### config.mk
export PLATFORM = ihp-sg13g2
export DESIGN_NAME = vr_loc_quant
export DESIGN_NICKNAME = d
export VERILOG_FILES = /design/src/rtl/vr_loc_pkg.sv /design/src/rtl/vr_loc_evt_buf.sv /design/src/rtl/vr_loc_quant.sv
export SDC_FILE = /design/constraint.sdc
export NUM_CORES = 1
export LEC_CHECK = 0
export ABC_AREA = 1
export BUFFER_PORTS_ARGS = -buffer_cell sg13g2_buf_4
export CORE_MARGIN = 24
export CORE_UTILIZATION = 55
export CTS_CLUSTER_DIAMETER = 150
export DETAILED_ROUTE_END_ITERATION = 16
export PLACE_DENSITY = 0.79
export SLEW_MARGIN = 0
export SYNTH_ARGS = -nofsm -noshare
export SYNTH_HDL_FRONTEND = slang
export SYNTH_SLANG_ARGS = --single-unit
### constraint.sdc
create_clock -name CK_i -period 3.6 [get_ports CK_i]
set_clock_uncertainty 0.15 [all_clocks]
set_input_delay 0.36 -clock CK_i [delete_from_list [all_inputs] [get_ports CK_i]]
set_output_delay 0.36 -clock CK_i [all_outputs]
set_load 0.005 [all_outputs]
### src/rtl/vr_loc_pkg.sv
// Shared definitions for the VR location quantiser.
// Contents: the width of the LOC bus, the reset LOC value, the FSM state type,
// and elaboration-time helpers for the detent step width and its log2.
// Nothing here is tied to a particular configuration.
package vr_loc_pkg;

  localparam int              LOC_W   = 8;
  localparam logic [LOC_W-1:0] LOC_RST = 8'h80;

  typedef enum logic {
    IDLE,
    SETTLE
  } state_t;

  // Smallest r such that 2**r >= v. Used only with power-of-two inputs.
  function automatic int log2c(input int v);
    int r;
    r = 0;
    for (int i = 0; i < 31; i++) begin
      if ((1 << i) < v) r = i + 1;
    end
    return r;
  endfunction

  // Number of LOC codes covered by one detent step.
  function automatic int step_width(input int steps);
    return (1 << LOC_W) / steps;
  endfunction

endpackage

### src/rtl/vr_loc_evt_buf.sv
// One-deep valid/ready event register for committed step changes.
// The payload (step, direction) is held here and doubles as the committed
// position seen by the rest of the design.
// Ports:
//   clk_i, rst_ni   clock, asynchronous active-low reset
//   commit_i        load a new event this cycle
//   step_i, dir_i   payload of the new event
//   rdy_i           consumer accepts when vld_o & rdy_i at a rising edge
//   ovr_clr_i       synchronous clear of the overwrite flag
//   vld_o           event pending
//   step_o, dir_o   current payload / committed position
//   ovr_o           sticky: a pending event was replaced before it was taken
module vr_loc_evt_buf
  import vr_loc_pkg::*;
#(
  parameter int                STEP_W   = 4,
  parameter logic [STEP_W-1:0] STEP_RST = '0
) (
  input  logic              clk_i,
  input  logic              rst_ni,
  input  logic              commit_i,
  input  logic [STEP_W-1:0] step_i,
  input  logic              dir_i,
  input  logic              rdy_i,
  input  logic              ovr_clr_i,
  output logic              vld_o,
  output logic [STEP_W-1:0] step_o,
  output logic              dir_o,
  output logic              ovr_o
);

  logic              vld_q, vld_d;
  logic [STEP_W-1:0] step_q, step_d;
  logic              dir_q, dir_d;
  logic              ovr_q, ovr_d;

  always_comb begin
    vld_d  = vld_q;
    step_d = step_q;
    dir_d  = dir_q;
    ovr_d  = ovr_q;

    // A commit always leaves an event pending, even when the old one is
    // being accepted on the same edge.
    if (commit_i) begin
      vld_d  = 1'b1;
      step_d = step_i;
      dir_d  = dir_i;
    end else if (vld_q && rdy_i) begin
      vld_d = 1'b0;
    end

    // Setting beats a same-cycle clear.
    if (commit_i && vld_q && !rdy_i) begin
      ovr_d = 1'b1;
    end else if (ovr_clr_i) begin
      ovr_d = 1'b0;
    end
  end

  always_ff @(posedge clk_i or negedge rst_ni) begin
    if (!rst_ni) begin
      vld_q  <= 1'b0;
      step_q <= STEP_RST;
      dir_q  <= 1'b0;
      ovr_q  <= 1'b0;
    end else begin
      vld_q  <= vld_d;
      step_q <= step_d;
      dir_q  <= dir_d;
      ovr_q  <= ovr_d;
    end
  end

  assign vld_o  = vld_q;
  assign step_o = step_q;
  assign dir_o  = dir_q;
  assign ovr_o  = ovr_q;

endmodule

### src/rtl/vr_loc_quant.sv
// Quantises the VR detector's 8-bit location into C_STEPS detent steps with
// hysteresis and a settle timer, and reports each committed step change as
// an event over a valid/ready handshake.
// Optional build macro: VR_LOC_QUANT_SLEW_EN -- when defined, every commit
// moves one step toward the target (a k-step jump gives k events); when
// undefined, a commit jumps straight to the target.
// Ports:
//   CK_i        clock
//   XARST_i     asynchronous active-low reset
//   EN_CK_i     qualifies settle counting only (tie high when unused)
//   LOC_i       location from detector
//   STEP_o      committed step index
//   DIR_o       direction of last commit, 1 = up
//   EVT_VLD_o   event valid
//   EVT_RDY_i   event accepted when VLD & RDY at a rising edge
//   OVR_o       sticky overwrite flag
//   OVR_CLR_i   synchronous clear of OVR_o
module vr_loc_quant
  import vr_loc_pkg::*;
#(
  parameter int  C_STEPS  = 16,
  parameter int  C_HYS    = 4,
  parameter int  C_SETTLE = 1024,
  localparam int STEP_W   = log2c(C_STEPS)
) (
  input  logic              CK_i,
  input  logic              XARST_i,
  input  logic              EN_CK_i,
  input  logic [LOC_W-1:0]  LOC_i,
  output logic [STEP_W-1:0] STEP_o,
  output logic              DIR_o,
  output logic              EVT_VLD_o,
  input  logic              EVT_RDY_i,
  output logic              OVR_o,
  input  logic              OVR_CLR_i
);

  localparam int                W        = step_width(C_STEPS);
  localparam int                SH       = log2c(W);
  localparam logic [STEP_W-1:0] STEP_RST = STEP_W'(C_STEPS / 2);
  localparam logic [STEP_W-1:0] STEP_MAX = STEP_W'(C_STEPS - 1);

  logic [LOC_W-1:0]  loc_d_q;
  state_t            state_q, state_d;
  logic [15:0]       cnt_q, cnt_d;
  logic [16:0]       cnt_inc;
  logic [STEP_W-1:0] cand_q, cand_d;
  logic [STEP_W-1:0] cand;
  logic [STEP_W-1:0] step;
  logic [STEP_W-1:0] tgt;
  logic              tgt_up;
  logic              commit;
  logic              outside;

  // Window arithmetic is done in 11-bit signed so lo may go negative and
  // hi may exceed 255 without wrapping.
  logic signed [10:0] base_s, lo_s, hi_s, loc_s;

  assign base_s = $signed(11'(step) << SH);
  assign lo_s   = base_s - $signed(11'(C_HYS));
  assign hi_s   = base_s + $signed(11'(W - 1 + C_HYS));
  assign loc_s  = $signed({3'b000, loc_d_q});

  // The bottom step has no lower edge and the top step no upper edge.
  assign outside = ((step != '0)      && (loc_s < lo_s)) ||
                   ((step != STEP_MAX) && (loc_s > hi_s));

  assign cand    = STEP_W'(loc_d_q >> SH);
  assign cnt_inc = {1'b0, cnt_q} + 17'd1;

`ifdef VR_LOC_QUANT_SLEW_EN
  assign tgt = (cand_q > step) ? step + STEP_W'(1) : step - STEP_W'(1);
`else
  assign tgt = cand_q;
`endif
  assign tgt_up = (tgt > step);

  always_comb begin
    state_d = state_q;
    cnt_d   = cnt_q;
    cand_d  = cand_q;
    commit  = 1'b0;
    case (state_q)
      IDLE: begin
        if (outside && EN_CK_i) begin
          state_d = SETTLE;
          cand_d  = cand;
          cnt_d   = 16'd1;
        end
      end
      SETTLE: begin
        if (!outside) begin
          state_d = IDLE;
          cnt_d   = '0;
        end else if (cand != cand_q) begin
          cand_d = cand;
          cnt_d  = 16'd1;
        end else if (EN_CK_i) begin
          // Commit on the edge where the count would reach C_SETTLE.
          if (cnt_inc >= 17'(C_SETTLE)) begin
            commit  = 1'b1;
            state_d = IDLE;
            cnt_d   = '0;
          end else begin
            cnt_d = cnt_inc[15:0];
          end
        end
      end
      default: begin
        state_d = IDLE;
        cnt_d   = '0;
      end
    endcase
  end

  always_ff @(posedge CK_i or negedge XARST_i) begin
    if (!XARST_i) begin
      loc_d_q <= LOC_RST;
      state_q <= IDLE;
      cnt_q   <= '0;
      cand_q  <= STEP_RST;
    end else begin
      loc_d_q <= LOC_i;
      state_q <= state_d;
      cnt_q   <= cnt_d;
      cand_q  <= cand_d;
    end
  end

  vr_loc_evt_buf #(
    .STEP_W   (STEP_W),
    .STEP_RST (STEP_RST)
  ) u_evt_buf (
    .clk_i     (CK_i),
    .rst_ni    (XARST_i),
    .commit_i  (commit),
    .step_i    (tgt),
    .dir_i     (tgt_up),
    .rdy_i     (EVT_RDY_i),
    .ovr_clr_i (OVR_CLR_i),
    .vld_o     (EVT_VLD_o),
    .step_o    (step),
    .dir_o     (DIR_o),
    .ovr_o     (OVR_o)
  );

  assign STEP_o = step;

endmodule

### ihp-sg13g2_excerpts/config.mk
# From ihp-sg13g2/config.mk (excerpt)
# A value set with ?= is a default, which the design's own settings replace.
export DONT_USE_CELLS += \
sg13g2_lgcp_1 \
sg13g2_sighold \
sg13g2_slgcp_1 \
sg13g2_dfrbp_2
export IO_PLACER_V ?= Metal2
export IO_PLACER_H ?= Metal3
export MIN_ROUTING_LAYER    ?= Metal2
export MAX_ROUTING_LAYER    ?= Metal5
### ihp-sg13g2_excerpts/tech.lef
# From ihp-sg13g2/lef/sg13g2_tech.lef (excerpt)
LAYER Metal1
  TYPE ROUTING ;
  DIRECTION HORIZONTAL ;
  PITCH 0.42 ;
  WIDTH 0.16 ;
END Metal1
LAYER Metal2
  TYPE ROUTING ;
  DIRECTION VERTICAL ;
  PITCH 0.48 ;
  WIDTH 0.20 ;
END Metal2
LAYER Metal3
  TYPE ROUTING ;
  DIRECTION HORIZONTAL ;
  PITCH 0.42 ;
  WIDTH 0.20 ;
END Metal3
LAYER Metal4
  TYPE ROUTING ;
  DIRECTION VERTICAL ;
  PITCH 0.48 ;
  WIDTH 0.20 ;
END Metal4
LAYER Metal5
  TYPE ROUTING ;
  DIRECTION HORIZONTAL ;
  PITCH 0.42 ;
  WIDTH 0.20 ;
END Metal5
# From ihp-sg13g2/lef/sg13g2_stdcell.lef (excerpt)
SITE CoreSite
  CLASS CORE ;
  SIZE 0.48 BY 3.78 ;
END CoreSite
### ihp-sg13g2_excerpts/setRC.tcl
# From ihp-sg13g2/setRC.tcl (excerpt)
# kohm/um and pF/um, for estimates until the routed wires are extracted.
set_layer_rc -layer Metal2 -resistance 2.53519E-03 -capacitance 1.69121E-04
set_layer_rc -layer Metal3 -resistance 1.54329E-03 -capacitance 1.82832E-04
set_layer_rc -layer Metal4 -resistance 6.31424E-04 -capacitance 1.66454E-04
set_layer_rc -layer Metal5 -resistance 6.84051E-04 -capacitance 8.57431E-05
set_wire_rc -signal -resistance 2.07259E-03 -capacitance 1.73072E-04
set_wire_rc -clock -resistance 2.48603E-03 -capacitance 1.44812E-04
### ihp-sg13g2_excerpts/cells.lib
/* An excerpt, not the whole library; the values are those that the flow read. Cells: for some kinds
   of gate, the type with the most total area after synthesis of run 1. Some cells of the worst
   setup path after layout of run 1 are included. Some of that path's arcs have their delay table,
   with only the index points near the path's slews and loads. Where several tables fit an arc's
   edges, the slowest sets its delay; tables that set no delay on this path are left out. Other
   cells, attributes and tables are omitted. */
/* ihp-sg13g2/lib/sg13g2_stdcell_typ_1p20V_25C.lib */
library (sg13g2_stdcell_typ_1p20V_25C) {
  delay_model : table_lookup;
  capacitive_load_unit (1,pf);
  leakage_power_unit : "1pW";
  time_unit : "1ns";
  voltage_unit : "1V";
  nom_temperature : 25;
  nom_voltage : 1.2;
  operating_conditions (sg13g2_stdcell_typ_1p20V_25C) {
    process : 1;
    temperature : 25;
    voltage : 1.2;
  }
  lu_table_template (TIMING_DELAY_7x7ds1) {
    variable_1 : input_net_transition;
    variable_2 : total_output_net_capacitance;
  }
  cell (sg13g2_buf_1) {
    area : 7.2576;
    pin (X) {
      direction : "output";
      function : "A";
      max_capacitance : 0.3;
      timing () {
        related_pin : "A";
        timing_sense : positive_unate;
        timing_type : combinational;
        cell_rise (TIMING_DELAY_7x7ds1) {
          index_1 ("0.0966, 0.174, 0.3294");
          index_2 ("0.0234, 0.039");
          values ( \
            "0.149228, 0.192875", \
            "0.170779, 0.214343", \
            "0.202704, 0.246186" \
          );
        }
      }
    }
    pin (A) {
      direction : "input";
      capacitance : 0.00226339;
      rise_capacitance : 0.00229273;
      fall_capacitance : 0.00223405;
    }
  }
  cell (sg13g2_dfrbpq_1) {
    area : 48.9888;
    cell_leakage_power : 510.516;
    pin (Q) {
      direction : "output";
      function : "IQ";
      max_capacitance : 0.3;
      timing () {
        related_pin : "CLK";
        timing_sense : non_unate;
        timing_type : rising_edge;
        cell_rise (TIMING_DELAY_7x7ds1) {
          index_1 ("0.0186, 0.0966, 0.174");
          index_2 ("0.001, 0.0234");
          values ( \
            "0.156312, 0.221556", \
            "0.193883, 0.259702", \
            "0.219552, 0.28525" \
          );
        }
      }
    }
    pin (CLK) {
      direction : "input";
      capacitance : 0.00276968;
      rise_capacitance : 0.00296935;
      fall_capacitance : 0.00253673;
    }
    pin (D) {
      direction : "input";
      capacitance : 0.00141962;
      rise_capacitance : 0.00140953;
      fall_capacitance : 0.00142972;
    }
    pin (RESET_B) {
      direction : "input";
      capacitance : 0.00508666;
      rise_capacitance : 0.00509659;
      fall_capacitance : 0.00507838;
    }
    ff (IQ,IQN) {
      clear : "RESET_B'";
      clocked_on : "CLK";
      next_state : "D";
    }
  }
  cell (sg13g2_nand2_1) {
    area : 7.2576;
    cell_leakage_power : 81.2456;
    pin (Y) {
      direction : "output";
      function : "!(A*B)";
      max_capacitance : 0.3;
    }
    pin (A) {
      direction : "input";
      capacitance : 0.00288593;
      rise_capacitance : 0.00292764;
      fall_capacitance : 0.00284422;
    }
    pin (B) {
      direction : "input";
      capacitance : 0.00297812;
      rise_capacitance : 0.00309603;
      fall_capacitance : 0.0028602;
    }
  }
  cell (sg13g2_nand3_1) {
    area : 9.072;
    pin (Y) {
      direction : "output";
      function : "!(A*B*C)";
      max_capacitance : 0.3;
      timing () {
        related_pin : "A";
        timing_sense : negative_unate;
        timing_type : combinational;
        cell_fall (TIMING_DELAY_7x7ds1) {
          index_1 ("0.0966, 0.174");
          index_2 ("0.001, 0.0234");
          values ( \
            "0.0694206, 0.217081", \
            "0.0856332, 0.252329" \
          );
        }
      }
    }
    pin (A) {
      direction : "input";
      capacitance : 0.00287977;
      rise_capacitance : 0.00291574;
      fall_capacitance : 0.0028438;
    }
    pin (B) {
      direction : "input";
      capacitance : 0.00300949;
      rise_capacitance : 0.00311491;
      fall_capacitance : 0.00290407;
    }
    pin (C) {
      direction : "input";
      capacitance : 0.00297917;
      rise_capacitance : 0.00310025;
      fall_capacitance : 0.00285809;
    }
  }
  cell (sg13g2_nor2_1) {
    area : 7.2576;
    cell_leakage_power : 82.9235;
    pin (Y) {
      direction : "output";
      function : "!(A+B)";
      max_capacitance : 0.3;
    }
    pin (A) {
      direction : "input";
      capacitance : 0.00304068;
      rise_capacitance : 0.00301218;
      fall_capacitance : 0.00306918;
    }
    pin (B) {
      direction : "input";
      capacitance : 0.00291906;
      rise_capacitance : 0.00299277;
      fall_capacitance : 0.00284534;
    }
  }
  cell (sg13g2_nor2b_2) {
    area : 12.7008;
    pin (Y) {
      direction : "output";
      function : "!(A+!B_N)";
      max_capacitance : 0.6;
      timing () {
        related_pin : "A";
        timing_sense : negative_unate;
        timing_type : combinational;
        cell_rise (TIMING_DELAY_7x7ds1) {
          index_1 ("0.0186, 0.0966, 0.174, 0.3294, 0.6408");
          index_2 ("0.001, 0.0468");
          values ( \
            "0.0307219, 0.166918", \
            "0.0513053, 0.202243", \
            "0.0617032, 0.235822", \
            "0.0761514, 0.293664", \
            "0.0947806, 0.380969" \
          );
        }
      }
    }
    pin (A) {
      direction : "input";
      capacitance : 0.00567165;
      rise_capacitance : 0.00582798;
      fall_capacitance : 0.00551533;
    }
    pin (B_N) {
      direction : "input";
      capacitance : 0.00268047;
      rise_capacitance : 0.00272502;
      fall_capacitance : 0.00263592;
    }
  }
  cell (sg13g2_o21ai_1) {
    area : 9.072;
    pin (Y) {
      direction : "output";
      function : "!((A1+A2)*B1)";
      max_capacitance : 0.3;
      timing () {
        related_pin : "B1";
        timing_sense : negative_unate;
        timing_type : combinational;
        when : "(!A1 * A2)";
        cell_rise (TIMING_DELAY_7x7ds1) {
          index_1 ("0.0186, 0.0966");
          index_2 ("0.001, 0.0234, 0.039");
          values ( \
            "0.0262113, 0.103863, 0.156151", \
            "0.049992, 0.147256, 0.200681" \
          );
        }
      }
    }
    pin (A1) {
      direction : "input";
      capacitance : 0.00337155;
      rise_capacitance : 0.00346418;
      fall_capacitance : 0.00327892;
    }
    pin (A2) {
      direction : "input";
      capacitance : 0.0033406;
      rise_capacitance : 0.00352754;
      fall_capacitance : 0.00315366;
    }
    pin (B1) {
      direction : "input";
      capacitance : 0.00320963;
      rise_capacitance : 0.00329962;
      fall_capacitance : 0.00311964;
    }
  }
}
# Cells and area after synthesis of run 1, for the excerpt's cell types
[synth_cell_usage]
columns = ["cell_type", "n", "total_area_um2"]
rows = [
  ["dfrbpq_1", 28, 1371.7],
  ["nand2_1", 56, 406.4],
  ["nor2_1", 22, 159.7],
  ["nand3_1", 10, 90.7],
  ["o21ai_1", 9, 81.6],
  ["nor2b_2", 2, 25.4],
  ["types not in the excerpt (18)", 70, 703.8],
  ["all cells", 197, 2839.4],
]

# Worst setup path after layout of run 1, arc by arc
# Loads are pin plus wire capacitance. Wire resistance can move a delay away from a plain table lookup.
[layout_path_start]
path_type = "reg2reg"
launch_clk_at_ns = 0.1898
[layout_arcs]
columns = ["cell_type", "pins", "edges", "wire_delay_in_ns", "in_slew_ns", "fanout", "load_pF", "arc_delay_ns", "out_arrival_ns"]
rows = [
  ["dfrbpq_1", "CLK -> Q", "rise -> rise", 0.0000, 0.0502, 5, 0.0231, 0.2359, 0.4257],
  ["nand3_1", "B -> Y", "rise -> fall", 0.0002, 0.1001, 3, 0.0214, 0.2116, 0.6376],
  ["nor2b_2", "A -> Y", "fall -> rise", 0.0003, 0.1975, 2, 0.0141, 0.1155, 0.7535],
  ["nand2_2", "A -> Y", "rise -> fall", 0.0002, 0.0985, 2, 0.0138, 0.0829, 0.8365],
  ["nor2b_2", "A -> Y", "fall -> rise", 0.0001, 0.0632, 2, 0.0126, 0.0791, 0.9157],
  ["nand2_2", "A -> Y", "rise -> fall", 0.0000, 0.0736, 3, 0.0168, 0.0822, 0.9980],
  ["nor3_2", "C -> Y", "fall -> rise", 0.0002, 0.0677, 4, 0.0150, 0.1255, 1.1236],
  ["nand3_1", "A -> Y", "rise -> fall", 0.0002, 0.1296, 2, 0.0112, 0.1472, 1.2710],
  ["nor2_2", "A -> Y", "fall -> rise", 0.0001, 0.1256, 6, 0.0343, 0.1785, 1.4496],
  ["buf_1", "A -> X", "rise -> rise", 0.0003, 0.1594, 6, 0.0347, 0.1981, 1.6480],
  ["nand2_2", "A -> Y", "rise -> fall", 0.0003, 0.1472, 1, 0.0061, 0.0716, 1.7199],
  ["o21ai_1", "B1 -> Y", "fall -> rise", 0.0001, 0.0513, 1, 0.0027, 0.0426, 1.7626],
]
[layout_path_end]
t_arrival_ns = 1.7626
t_required_ns = 3.5111
slack_ns = 1.7485

==> summary.txt, run 1 <==
Final worst-path cycle share = 0.514
Worst Path Required = 3.51 ns
DR WL Metal3 = 1.68 mm
Layout area overhead = 11.9%
Post-Syn Area per Cell = 14.4 um2
CTS HTree Levels = 2
Hold Crit Class = in2reg
Share of cells above drive strength 1 = 0.183
Status = completed
Setup crit end kind = flop
Sequential fraction of the synthesis area = 0.483
Crit path kind = reg2reg
Most common cell in the synthesized netlist = nand2_1
Nets@finish = 239
Final wirelength = 4.66 mm
Diode count = 0
Initial Utilization = 0.584
Fillers = 252
Final Max Tran Viols = 0
Top FF cell, synth = dfrbpq_1
CTS Buffer Depth = 2
Die Wd = 120 um
Synth Cell Area = 2840 um2
Final min period = 1.85 ns
Hold Buf Count CTS = 0
Comb power frac = 0.087
GRT overflow = 0
WL/cell = 20.8 um
Core Rows = 18
CTS buffer count = 5
Synth Net Count = 210
Switching power total = 0.104 mW
Max-fanout violation count = 0
WL Metal4 = 133 um
DR DRC count = 0
Fin. Hold Viols = 0
Die area = 14400 um2
Post-route core utilization = 0.653
WP data arrival = 1.76 ns
Tap cells = 0
Worst rel slew slack = 0.871
Pwr Density = 190 nW/um2
Die height = 120 um
# IOs = 20
Ranking of synthesized cells by area = dfrbpq_1, nand2_1, nor2_1
DR iter-0 viols = 134
Post-Syn Instances = 197
DP HPWL = 3.73 mm
Initial DRT Pass Iterations = 4
First-pass GRT wire length = 7.88 mm
Worst Max-Slew Pin Slew = 0.323 ns
Number of global-route vias before repair = 1357
Core Box Area = 4870 um2
Total Neg Setup Slack = 0 ns
Clk root buf = buf_4
Top cells by count, synth = nand2_1, dfrbpq_1, nor2_1
Net Sw Frac = 0.172
Sink Count = 28
Max-cap viol count = 0
DRT Metal2 WL = 2.85 mm
Cts repair resizes = 0
Crit start category = flop
CP max FO = 6
Post-CTS setup buffers = 0
TritonCTS clock tree = done
Clock transition at path regs = 0.05 ns
Largest net degree at the start of global routing = 9
Initial antenna violation count = 0
Top-area cell type share of the netlist area = 0.483
Cell variety after synth = 24
Max IR drop VDD = 1.16 mV
Leading area contributor after synthesis = dfrbpq_1
P_int = 0.500 mW
Max Clock Freq = 0.540 GHz
Setup violations, final = 0
Total global routing track utilization = 0.0477
Unrepaired setup endpoints after global routing = no
Worst skew pair latency = 0.19 ns
GPL Wtd Cong = 0.471
Sequential share of power = 0.725
Antenna-violating nets left = 0
Synthesis Warnings = 1
Leak pwr = 122 nW
Vias after detailed routing = 1299
Hold_ws = 0.103 ns
Flop and latch count out of synthesis = 28
Clk network pwr share = 0.188
# port buffers = 17
Vias per inst = 5.80
==> layout by cell type, fill, tap and decap left out <==
master    count
nand2_1      56
dfrbpq_1     28
nor2_1       22
buf_4        22
inv_1        14
nand3_1      10
nand2_2       9
o21ai_1       9
nand2b_1      7
buf_1         7
xor2_1        6
a21oi_1       6
xnor2_1       5
nor3_1        5
a22oi_1       4
nor2_2        3
nor2b_2       2
inv_2         2
nor2b_1       2
nor4_1        1
nor3_2        1
inv_4         1
a21o_1        1
a21oi_2       1
==> power by group through the flow <==
stage | Sequential, mW | Clock (mW) | Combinational [mW]
after detailed placement | 0.443 | 0 | 0.0525
final | 0.438 | 0.114 | 0.0523
after CTS | 0.438 | 0.116 | 0.0528
after floorplan | 0.441 | 0 | 0.0329
after global routing | 0.439 | 0.125 | 0.0593
after global placement | 0.442 | 0 | 0.0493
==> flip-flops by register name, summed over array words and instances (netlist names) <==
| name | count |
|---|---|
| u_evt_buf.vld_o | 1 |
| loc_d_q | 6 |
| cand_q | 4 |
| state_q | 1 |
| cnt_q | 10 |
| u_evt_buf.step_o | 4 |
| u_evt_buf.ovr_o | 1 |
| u_evt_buf.dir_o | 1 |
==> final cells by class <==
type / count / area (um2) / area share
Inverter: 17 / 102 / 0.0320
Timing Repair Buffer: 24 / 298 / 0.0937
Sequential cell: 28 / 1370 / 0.432
Clock buffer: 5 / 72.6 / 0.0228
Multi-Input combinational cell: 150 / 1330 / 0.420
==> cell families after synthesis <==
group,synth area share
and+or+nand+nor,0.341
buffers and inverters,0.0473
DFF,0.483
xor gates and xnor gates,0.0562
AOI/OAI and AO/OA,0.0728
==> metal layers <==
metal,up-vias,track usage,part of all wire
Metal1,702,-,-
Metal2,569,0.141,0.61
Metal3,28,0.0601,0.36
Metal4,0,0,0.029
Metal5,-,0,0
==> worst paths after layout <==
path	from	endpoint	slack, ns	depth (start not counted)
setup / recovery	cnt_q[0]	u_evt_buf.dir_o	1.75	11
setup reg to reg	cnt_q[0]	u_evt_buf.dir_o	1.75	11
hold reg to reg	u_evt_buf.ovr_o	u_evt_buf.ovr_o	0.15	2
max in group asynchronous	XARST_i	loc_d_q[4]	2.55	3
hold / removal	LOC_i[6]	loc_d_q[6]	0.10	1
min in group asynchronous	XARST_i	loc_d_q[6]	0.23	1
==> per-stage QoR <==
stage	setup slack [ns]	area, um2	instances	total power, mW
after floorplan	2.17	2840	197	0.473
after global placement	1.87	3100	219	0.492
after detailed placement	1.78	3100	219	0.496
after CTS	1.76	3180	224	0.606
after global routing	1.57	3180	224	0.623
final	1.75	3180	224	0.604
==> critical path, stage by stage, from the launching register on <==
cell      delay [ns]
dfrbpq_1        0.24
nand3_1         0.21
nor2b_2         0.12
nand2_2         0.08
nor2b_2         0.08
nand2_2         0.08
nor3_2          0.13
nand3_1         0.15
nor2_2          0.18
buf_1           0.20
nand2_2         0.07
o21ai_1         0.04
Note: power is estimated with default switching activity, not from simulation.
==> inputs of run 2 (changes only) <==
==> constraint.sdc (replaced) <==
create_clock -name CK_i -period 1.85 [get_ports CK_i]
set_clock_uncertainty 0.15 [all_clocks]
set_input_delay 0.185 -clock CK_i [delete_from_list [all_inputs] [get_ports CK_i]]
set_output_delay 0.185 -clock CK_i [all_outputs]
set_load 0.005 [all_outputs]
==> summary.txt, run 2 (synthesized netlist as in run 1, its figures left out) <==
Number of global-route vias before repair = 1367 (+0.74%)
GR Util Metal4 = 0 (unchanged)
Share of cells above drive strength 1 = 0.188 (+0.00525)
Hold_ws = 0.0138 ns (-0.0890 ns)
CP max FO = 7 (+1)
Total global routing track utilization = 0.0520 (+0.00425)
Most frequent cells in the layout = nand2_1, dfrbpq_1, buf_4
Largest net degree at the start of global routing = 9 (unchanged)
Max-cap viol count = 0 (unchanged)
First-pass GRT wire length = 8.35 mm (+5.9%)
Setup crit end kind = flop
GRT overflow = 0 (unchanged)
Leak pwr = 113 nW (-7.3%)
Vias after detailed routing = 1412 (+8.7%)
Diode count = 0 (unchanged)
Clk root buf = buf_4
Nets@finish = 254 (+6.3%)
CP bufs+invs = 3 (+2)
# port buffers = 17 (unchanged)
Worst skew pair latency = 0.20 ns (about the same)
Setup violations, final = 0 (unchanged)
WL/cell = 21.8 um (+4.5%)
Max-fanout violation count = 0 (unchanged)
CTS buffer count = 5 (unchanged)
Metal2 Use GR = 0.158 (+0.0173)
Final worst-path cycle share = 0.933 (+0.418)
Layout area overhead = 18.1%
Initial DRT Pass Iterations = 4 (unchanged)
Critical path's slowest cell = dfrbpq_2
Most common cell after layout, fill and taps aside = nand2_1
Max IR drop VDD = 3.36 mV (+190%)
Largest regs = cnt_q x10, loc_d_q x6
CTS HTree Levels = 2 (unchanged)
Hold Crit Class = in2async
Metal3 Usage GRT = 0.0618 (+0.00177)
Worst Max-Slew Pin Slew = 0.287 ns (-0.0364 ns)
Biggest register = cnt_q
Delay-heaviest family, CP = simple AND/OR/NAND/NOR gates
Die area = 14400 um2 (unchanged)
Sink Count = 28 (unchanged)
Total Neg Setup Slack = 0 ns (unchanged)
WP data arrival = 1.65 ns (-0.11 ns)
Number of flip-flops in the largest register = 10 (unchanged)
Total power draw = 1.19 mW (+98%)
GPL Wtd Cong = 0.471 (about the same)
Crit path kind = reg2reg
Status = completed
Core Box Area = 4870 um2 (unchanged)
Crit start category = flop
CTS Buffer Depth = 2 (unchanged)
Initial antenna violation count = 0 (unchanged)
Core Rows = 18 (unchanged)
DR iter-0 viols = 120 (-10%)
Worst rel slew slack = 0.886 (+0.0145)
Vias per inst = 5.91 (+1.9%)
Final Max Tran Viols = 0 (unchanged)
Antenna-violating nets left = 0 (unchanged)
R2r setup slk = 0.12 ns (-1.62 ns)
Post-route core utilization = 0.689 (+0.0362)
Final wirelength = 5.20 mm (+12%)
Worst Path Required = 1.77 ns (-1.74 ns)
Clock transition at path regs = 0.05 ns (about the same)
Crit path largest cell delay = 0.25 ns (about the same)
Critical Path Most Common Cell = nand2_1
Cells along the critical path = xnor2_1 -> nand2b_1 -> nand2_1 -> nand2_1 -> nand3_1 -> nand2b_1 -> nand3_1 -> buf_4 -> buf_1 -> nand2_1 -> nor2_2 -> buf_2 -> nand2_2 -> o21ai_1
DR DRC count = 0 (unchanged)
Gr busiest metal = Metal2
Pwr Density = 356 nW/um2 (+87%)
Tap cells = 0 (unchanged)
Initial Utilization = 0.584 (unchanged)
Final min period = 1.73 ns (-0.126 ns)
Fin. Hold Viols = 0 (unchanged)
TritonCTS clock tree = done
Die Wd = 120 um (unchanged)
Die height = 120 um (unchanged)
DP HPWL = 3.93 mm (+5.5%)
# IOs = 20 (unchanged)
Fillers = 245 (-2.8%)
Max Clock Freq = 0.580 GHz (+7.3%)
[run 2: cell count changes in the layout (fill, tap and decap cells not counted), sizes merged]
cell,before,now
buf,29,38
dlygate4sd3,0,6
[run 2: worst reg2reg max path, stage delays in order, from the launching register on]
cell,delay (ns)
dfrbpq_2,0.25
xnor2_1,0.13
nand2b_1,0.10
nand2_1,0.05
nand2_1,0.08
nand3_1,0.07
nand2b_1,0.07
nand3_1,0.05
buf_4,0.10
buf_1,0.09
nand2_1,0.10
nor2_2,0.13
buf_2,0.14
nand2_2,0.05
o21ai_1,0.04
[run 2: layout make-up]
| type | instances | area [um2] | area share |
|---|---|---|---|
| clock buffer | 5 | 72.6 | 0.0216 |
| inverter | 17 | 102 | 0.0303 |
| multi-input combinational | 150 | 1330 | 0.398 |
| sequential | 28 | 1380 | 0.410 |
| timing repair buffer | 39 | 470 | 0.140 |
[run 2: through the flow]
stage	cells	instance area, um2	setup WS (ns)
global placement	222	3130	0.188
floorplan	197	2840	0.418
finish	239	3350	0.124
CTS	233	3300	0.0678
detailed placement	222	3130	0.0855
global route	239	3350	-0.0180
[run 2: routing by layer]
metal,routed length (um),vias up
Metal1,-,736
Metal2,3250,623
Metal3,1720,53
Metal4,229,0
Metal5,0,-
[run 2: timing repair]
action	CTS	global route
resized for setup	0	2
hold buffers	6	0
setup buffers	0	6
setup endpoints to repair	0	17
hold endpoints to repair	6	0
[run 2: path summary, 6_finish.rpt]
check	startpoint	end	cells past startpoint
max	u_evt_buf.step_o[0]	u_evt_buf.step_o[0]	14
max reg2reg	u_evt_buf.step_o[0]	u_evt_buf.step_o[0]	14
min in group CK_i	OVR_CLR_i	u_evt_buf.ovr_o	3
min reg2reg	u_evt_buf.ovr_o	u_evt_buf.ovr_o	2
min	XARST_i	u_evt_buf.ovr_o	1
max in group asynchronous	XARST_i	loc_d_q[2]	3
[run 2: where the power goes]
part | switching, mW | total (mW) | internal (mW)
Clock | 0.124 | 0.224 | 0.100
Combinational | 0.0598 | 0.115 | 0.0554
Sequential | 0.0253 | 0.853 | 0.828
Total | 0.209 | 1.19 | 0.984
==> inputs of run 3 (changes only) <==
--- a/config.mk
+++ b/config.mk
@@ -7,11 +7,14 @@
 export LEC_CHECK = 0
 export ABC_AREA = 1
 export BUFFER_PORTS_ARGS = -buffer_cell sg13g2_buf_4
+export CELL_PAD_IN_SITES_DETAIL_PLACEMENT = 1
+export CELL_PAD_IN_SITES_GLOBAL_PLACEMENT = 1
+export CORE_ASPECT_RATIO = 1.5
 export CORE_MARGIN = 24
-export CORE_UTILIZATION = 55
+export CORE_UTILIZATION = 44
 export CTS_CLUSTER_DIAMETER = 150
 export DETAILED_ROUTE_END_ITERATION = 16
-export PLACE_DENSITY = 0.79
+export PLACE_DENSITY_LB_ADDON = 0.1
 export SLEW_MARGIN = 0
 export SYNTH_ARGS = -nofsm -noshare
 export SYNTH_HDL_FRONTEND = slang
==> summary.txt, run 3 (synthesized netlist as in run 1, its figures left out) <==
Storage cell area = 1380 um2 (unchanged)
Most frequent cells in the layout = nand2_1, dfrbpq_1, buf_4
WL/cell = 23.1 um (+6.1%)
CP max FO = 7 (unchanged)
Total Neg Setup Slack = 0 ns (unchanged)
Unrepaired setup endpoints after global routing = no
DP HPWL = 4.20 mm (+6.9%)
Core Box Area = 6170 um2 (+27%)
Cells along the critical path = inv_4 -> nand2_1 -> nand3_1 -> nand2_1 -> nand3_1 -> a21oi_1 -> nand3_1 -> buf_4 -> nand2_2 -> inv_1 -> a21oi_2 -> buf_2 -> nand2_1 -> nand2_1
First-pass GRT wire length = 8.87 mm (+6.2%)
Clk root buf = buf_4
Total global routing track utilization = 0.0485 (-0.00351)
TritonCTS clock tree = done
Layout area overhead = 17.8%
Final wirelength = 5.45 mm (+4.8%)
Max-fanout violation count = 0 (unchanged)
Largest net degree at the start of global routing = 9 (unchanged)
# port buffers = 17 (unchanged)
Crit start category = flop
Max IR drop VDD = 1.97 mV (-41%)
Final min period = 1.65 ns (-0.0781 ns)
Crit path largest cell delay = 0.25 ns (about the same)
Final worst-path cycle share = 0.891 (-0.0422)
DR DRC count = 0 (unchanged)
Initial DRT Pass Iterations = 4 (unchanged)
Switching power total = 0.212 mW (+1.4%)
Final Max Tran Viols = 0 (unchanged)
Diode count = 0 (unchanged)
Setup violations, final = 0 (unchanged)
Placed inst area = 3130 um2 (+0.12%)
CP bufs+invs = 4 (+1)
Hold_ws = 0.0354 ns (+0.0215 ns)
Area of the multi-input gates = 1340 um2 (+0.27%)
Number of flip-flops in the largest register = 10 (unchanged)
Clk network pwr share = 0.189 (about the same)
CTS HTree Levels = 2 (unchanged)
Comb power frac = 0.098 (about the same)
Core Rows = 25 (+7)
Vias after detailed routing = 1344 (-4.8%)
WP data arrival = 1.58 ns (-0.07 ns)
Leak pwr = 169 nW (+50%)
GPL Wtd Cong = 0.445 (-5.4%)
Max Clock Freq = 0.607 GHz (+4.7%)
Number of global-route vias before repair = 1402 (+2.6%)
Status = completed
Worst Path Required = 1.79 ns (+0.02 ns)
Cell area after layout = 3350 um2 (-0.22%)
Max-cap viol count = 0 (unchanged)
DR iter-0 viols = 77 (-36%)
CTS Buffer Depth = 2 (unchanged)
Fin. Hold Viols = 0 (unchanged)
Tap cells = 0 (unchanged)
Critical path's slowest cell = dfrbpq_2
P_int = 0.984 mW (about the same)
Die height = 146 um (+22%)
Largest regs = cnt_q x10, loc_d_q x6
Setup crit end kind = flop
Delay-heaviest family, CP = simple AND/OR/NAND/NOR gates
Critical Path Most Common Cell = nand2_1
Initial antenna violation count = 0 (unchanged)
GRT overflow = 0 (unchanged)
Fillers = 436 (+78%)
Antenna-violating nets left = 0 (unchanged)
Initial Utilization = 0.460 (-0.123)
Net Sw Frac = 0.177 (+0.00188)
Most common cell after layout, fill and taps aside = nand2_1
# IOs = 20 (unchanged)
Crit path kind = reg2reg
Post-Place Setup Slack = 0.0465 ns (-0.0390 ns)
Share of cells above drive strength 1 = 0.208 (+0.0193)
Worst skew pair latency = 0.20 ns (about the same)
Worst Max-Slew Pin Slew = 0.298 ns (+0.0108 ns)
Clock transition at path regs = 0.05 ns (about the same)
Biggest register = cnt_q
Sequential share of power = 0.713 (-0.002)
Die area = 16600 um2 (+16%)
Worst Slack Setup Final = 0.202 ns (+0.0781 ns)
Sink Count = 28 (unchanged)
Hold Crit Class = in2reg
Nets@finish = 251 (-1.2%)
Die Wd = 114 um (-5.2%)
Pwr Density = 358 nW/um2 (+0.50%)
CTS buffer count = 5 (unchanged)
Worst rel slew slack = 0.881 (-0.00433)
Vias per inst = 5.69 (-3.6%)
[run 3: final timing paths]
| kind | startpoint | to | slack (ns) | depth (start not counted) |
|---|---|---|---|---|
| worst min register to register | cnt_q[7] | cnt_q[7] | 0.15 | 2 |
| worst max-delay path | u_evt_buf.step_o[0] | cnt_q[7] | 0.20 | 14 |
| min in group asynchronous | XARST_i | cnt_q[3] | 0.05 | 1 |
| worst min-delay path | OVR_CLR_i | u_evt_buf.ovr_o | 0.04 | 3 |
| worst max register to register | u_evt_buf.step_o[0] | cnt_q[7] | 0.20 | 14 |
| max in group asynchronous | XARST_i | loc_d_q[2] | 1.06 | 3 |
[run 3: metal layers]
| layer | vias up | global-route usage | wire length [um] | part of all wire |
|---|---|---|---|---|
| Metal5 | - | 0 | 0 | 0 |
| Metal1 | 725 | - | - | - |
| Metal3 | 28 | 0.0607 | 1830 | 0.34 |
| Metal2 | 591 | 0.142 | 3480 | 0.64 |
| Metal4 | 0 | 0 | 136 | 0.025 |
[run 3: power groups by stage]
stage / Combinational [mW] / Clock (mW) / Sequential, mW
floorplan: 0.0640 / 0 / 0.857
global placement: 0.101 / 0 / 0.862
detailed placement: 0.106 / 0 / 0.864
CTS: 0.114 / 0.232 / 0.853
global route: 0.128 / 0.257 / 0.856
finish: 0.117 / 0.226 / 0.853
[run 3: layout make-up]
cell class	count	share of cell area
multi-input combinational	150	0.400
sequential	28	0.411
clock buffer	5	0.0217
timing repair buffer	36	0.137
inverter	17	0.0304
[run 3: timing repair]
action / 4_1_cts / 5_1_grt
setup buffers: 0 / 4
hold buffers: 6 / 0
endpoints found under the hold margin: 6 / 0
resized for setup: 0 / 3
setup endpoints to repair: 0 / 17
[run 3: worst reg2reg max path: stages (launching register included)]
cell and delay (ns):
dfrbpq_2 0.25, inv_4 0.05, nand2_1 0.05, nand3_1 0.09, nand2_1 0.06, nand3_1 0.09, a21oi_1 0.10, nand3_1 0.10
buf_4 0.12, nand2_2 0.05, inv_1 0.05, a21oi_2 0.13, buf_2 0.15, nand2_1 0.06, nand2_1 0.03
[run 3: through the flow]
| stage | utilization | total power [mW] | instances |
|---|---|---|---|
| floorplan | - | 0.921 | 197 |
| global placement | 0.508 | 0.963 | 222 |
| detailed placement | 0.508 | 0.969 | 222 |
| CTS | 0.535 | 1.20 | 233 |
| global route | 0.542 | 1.24 | 236 |
| finish | 0.542 | 1.20 | 236 |
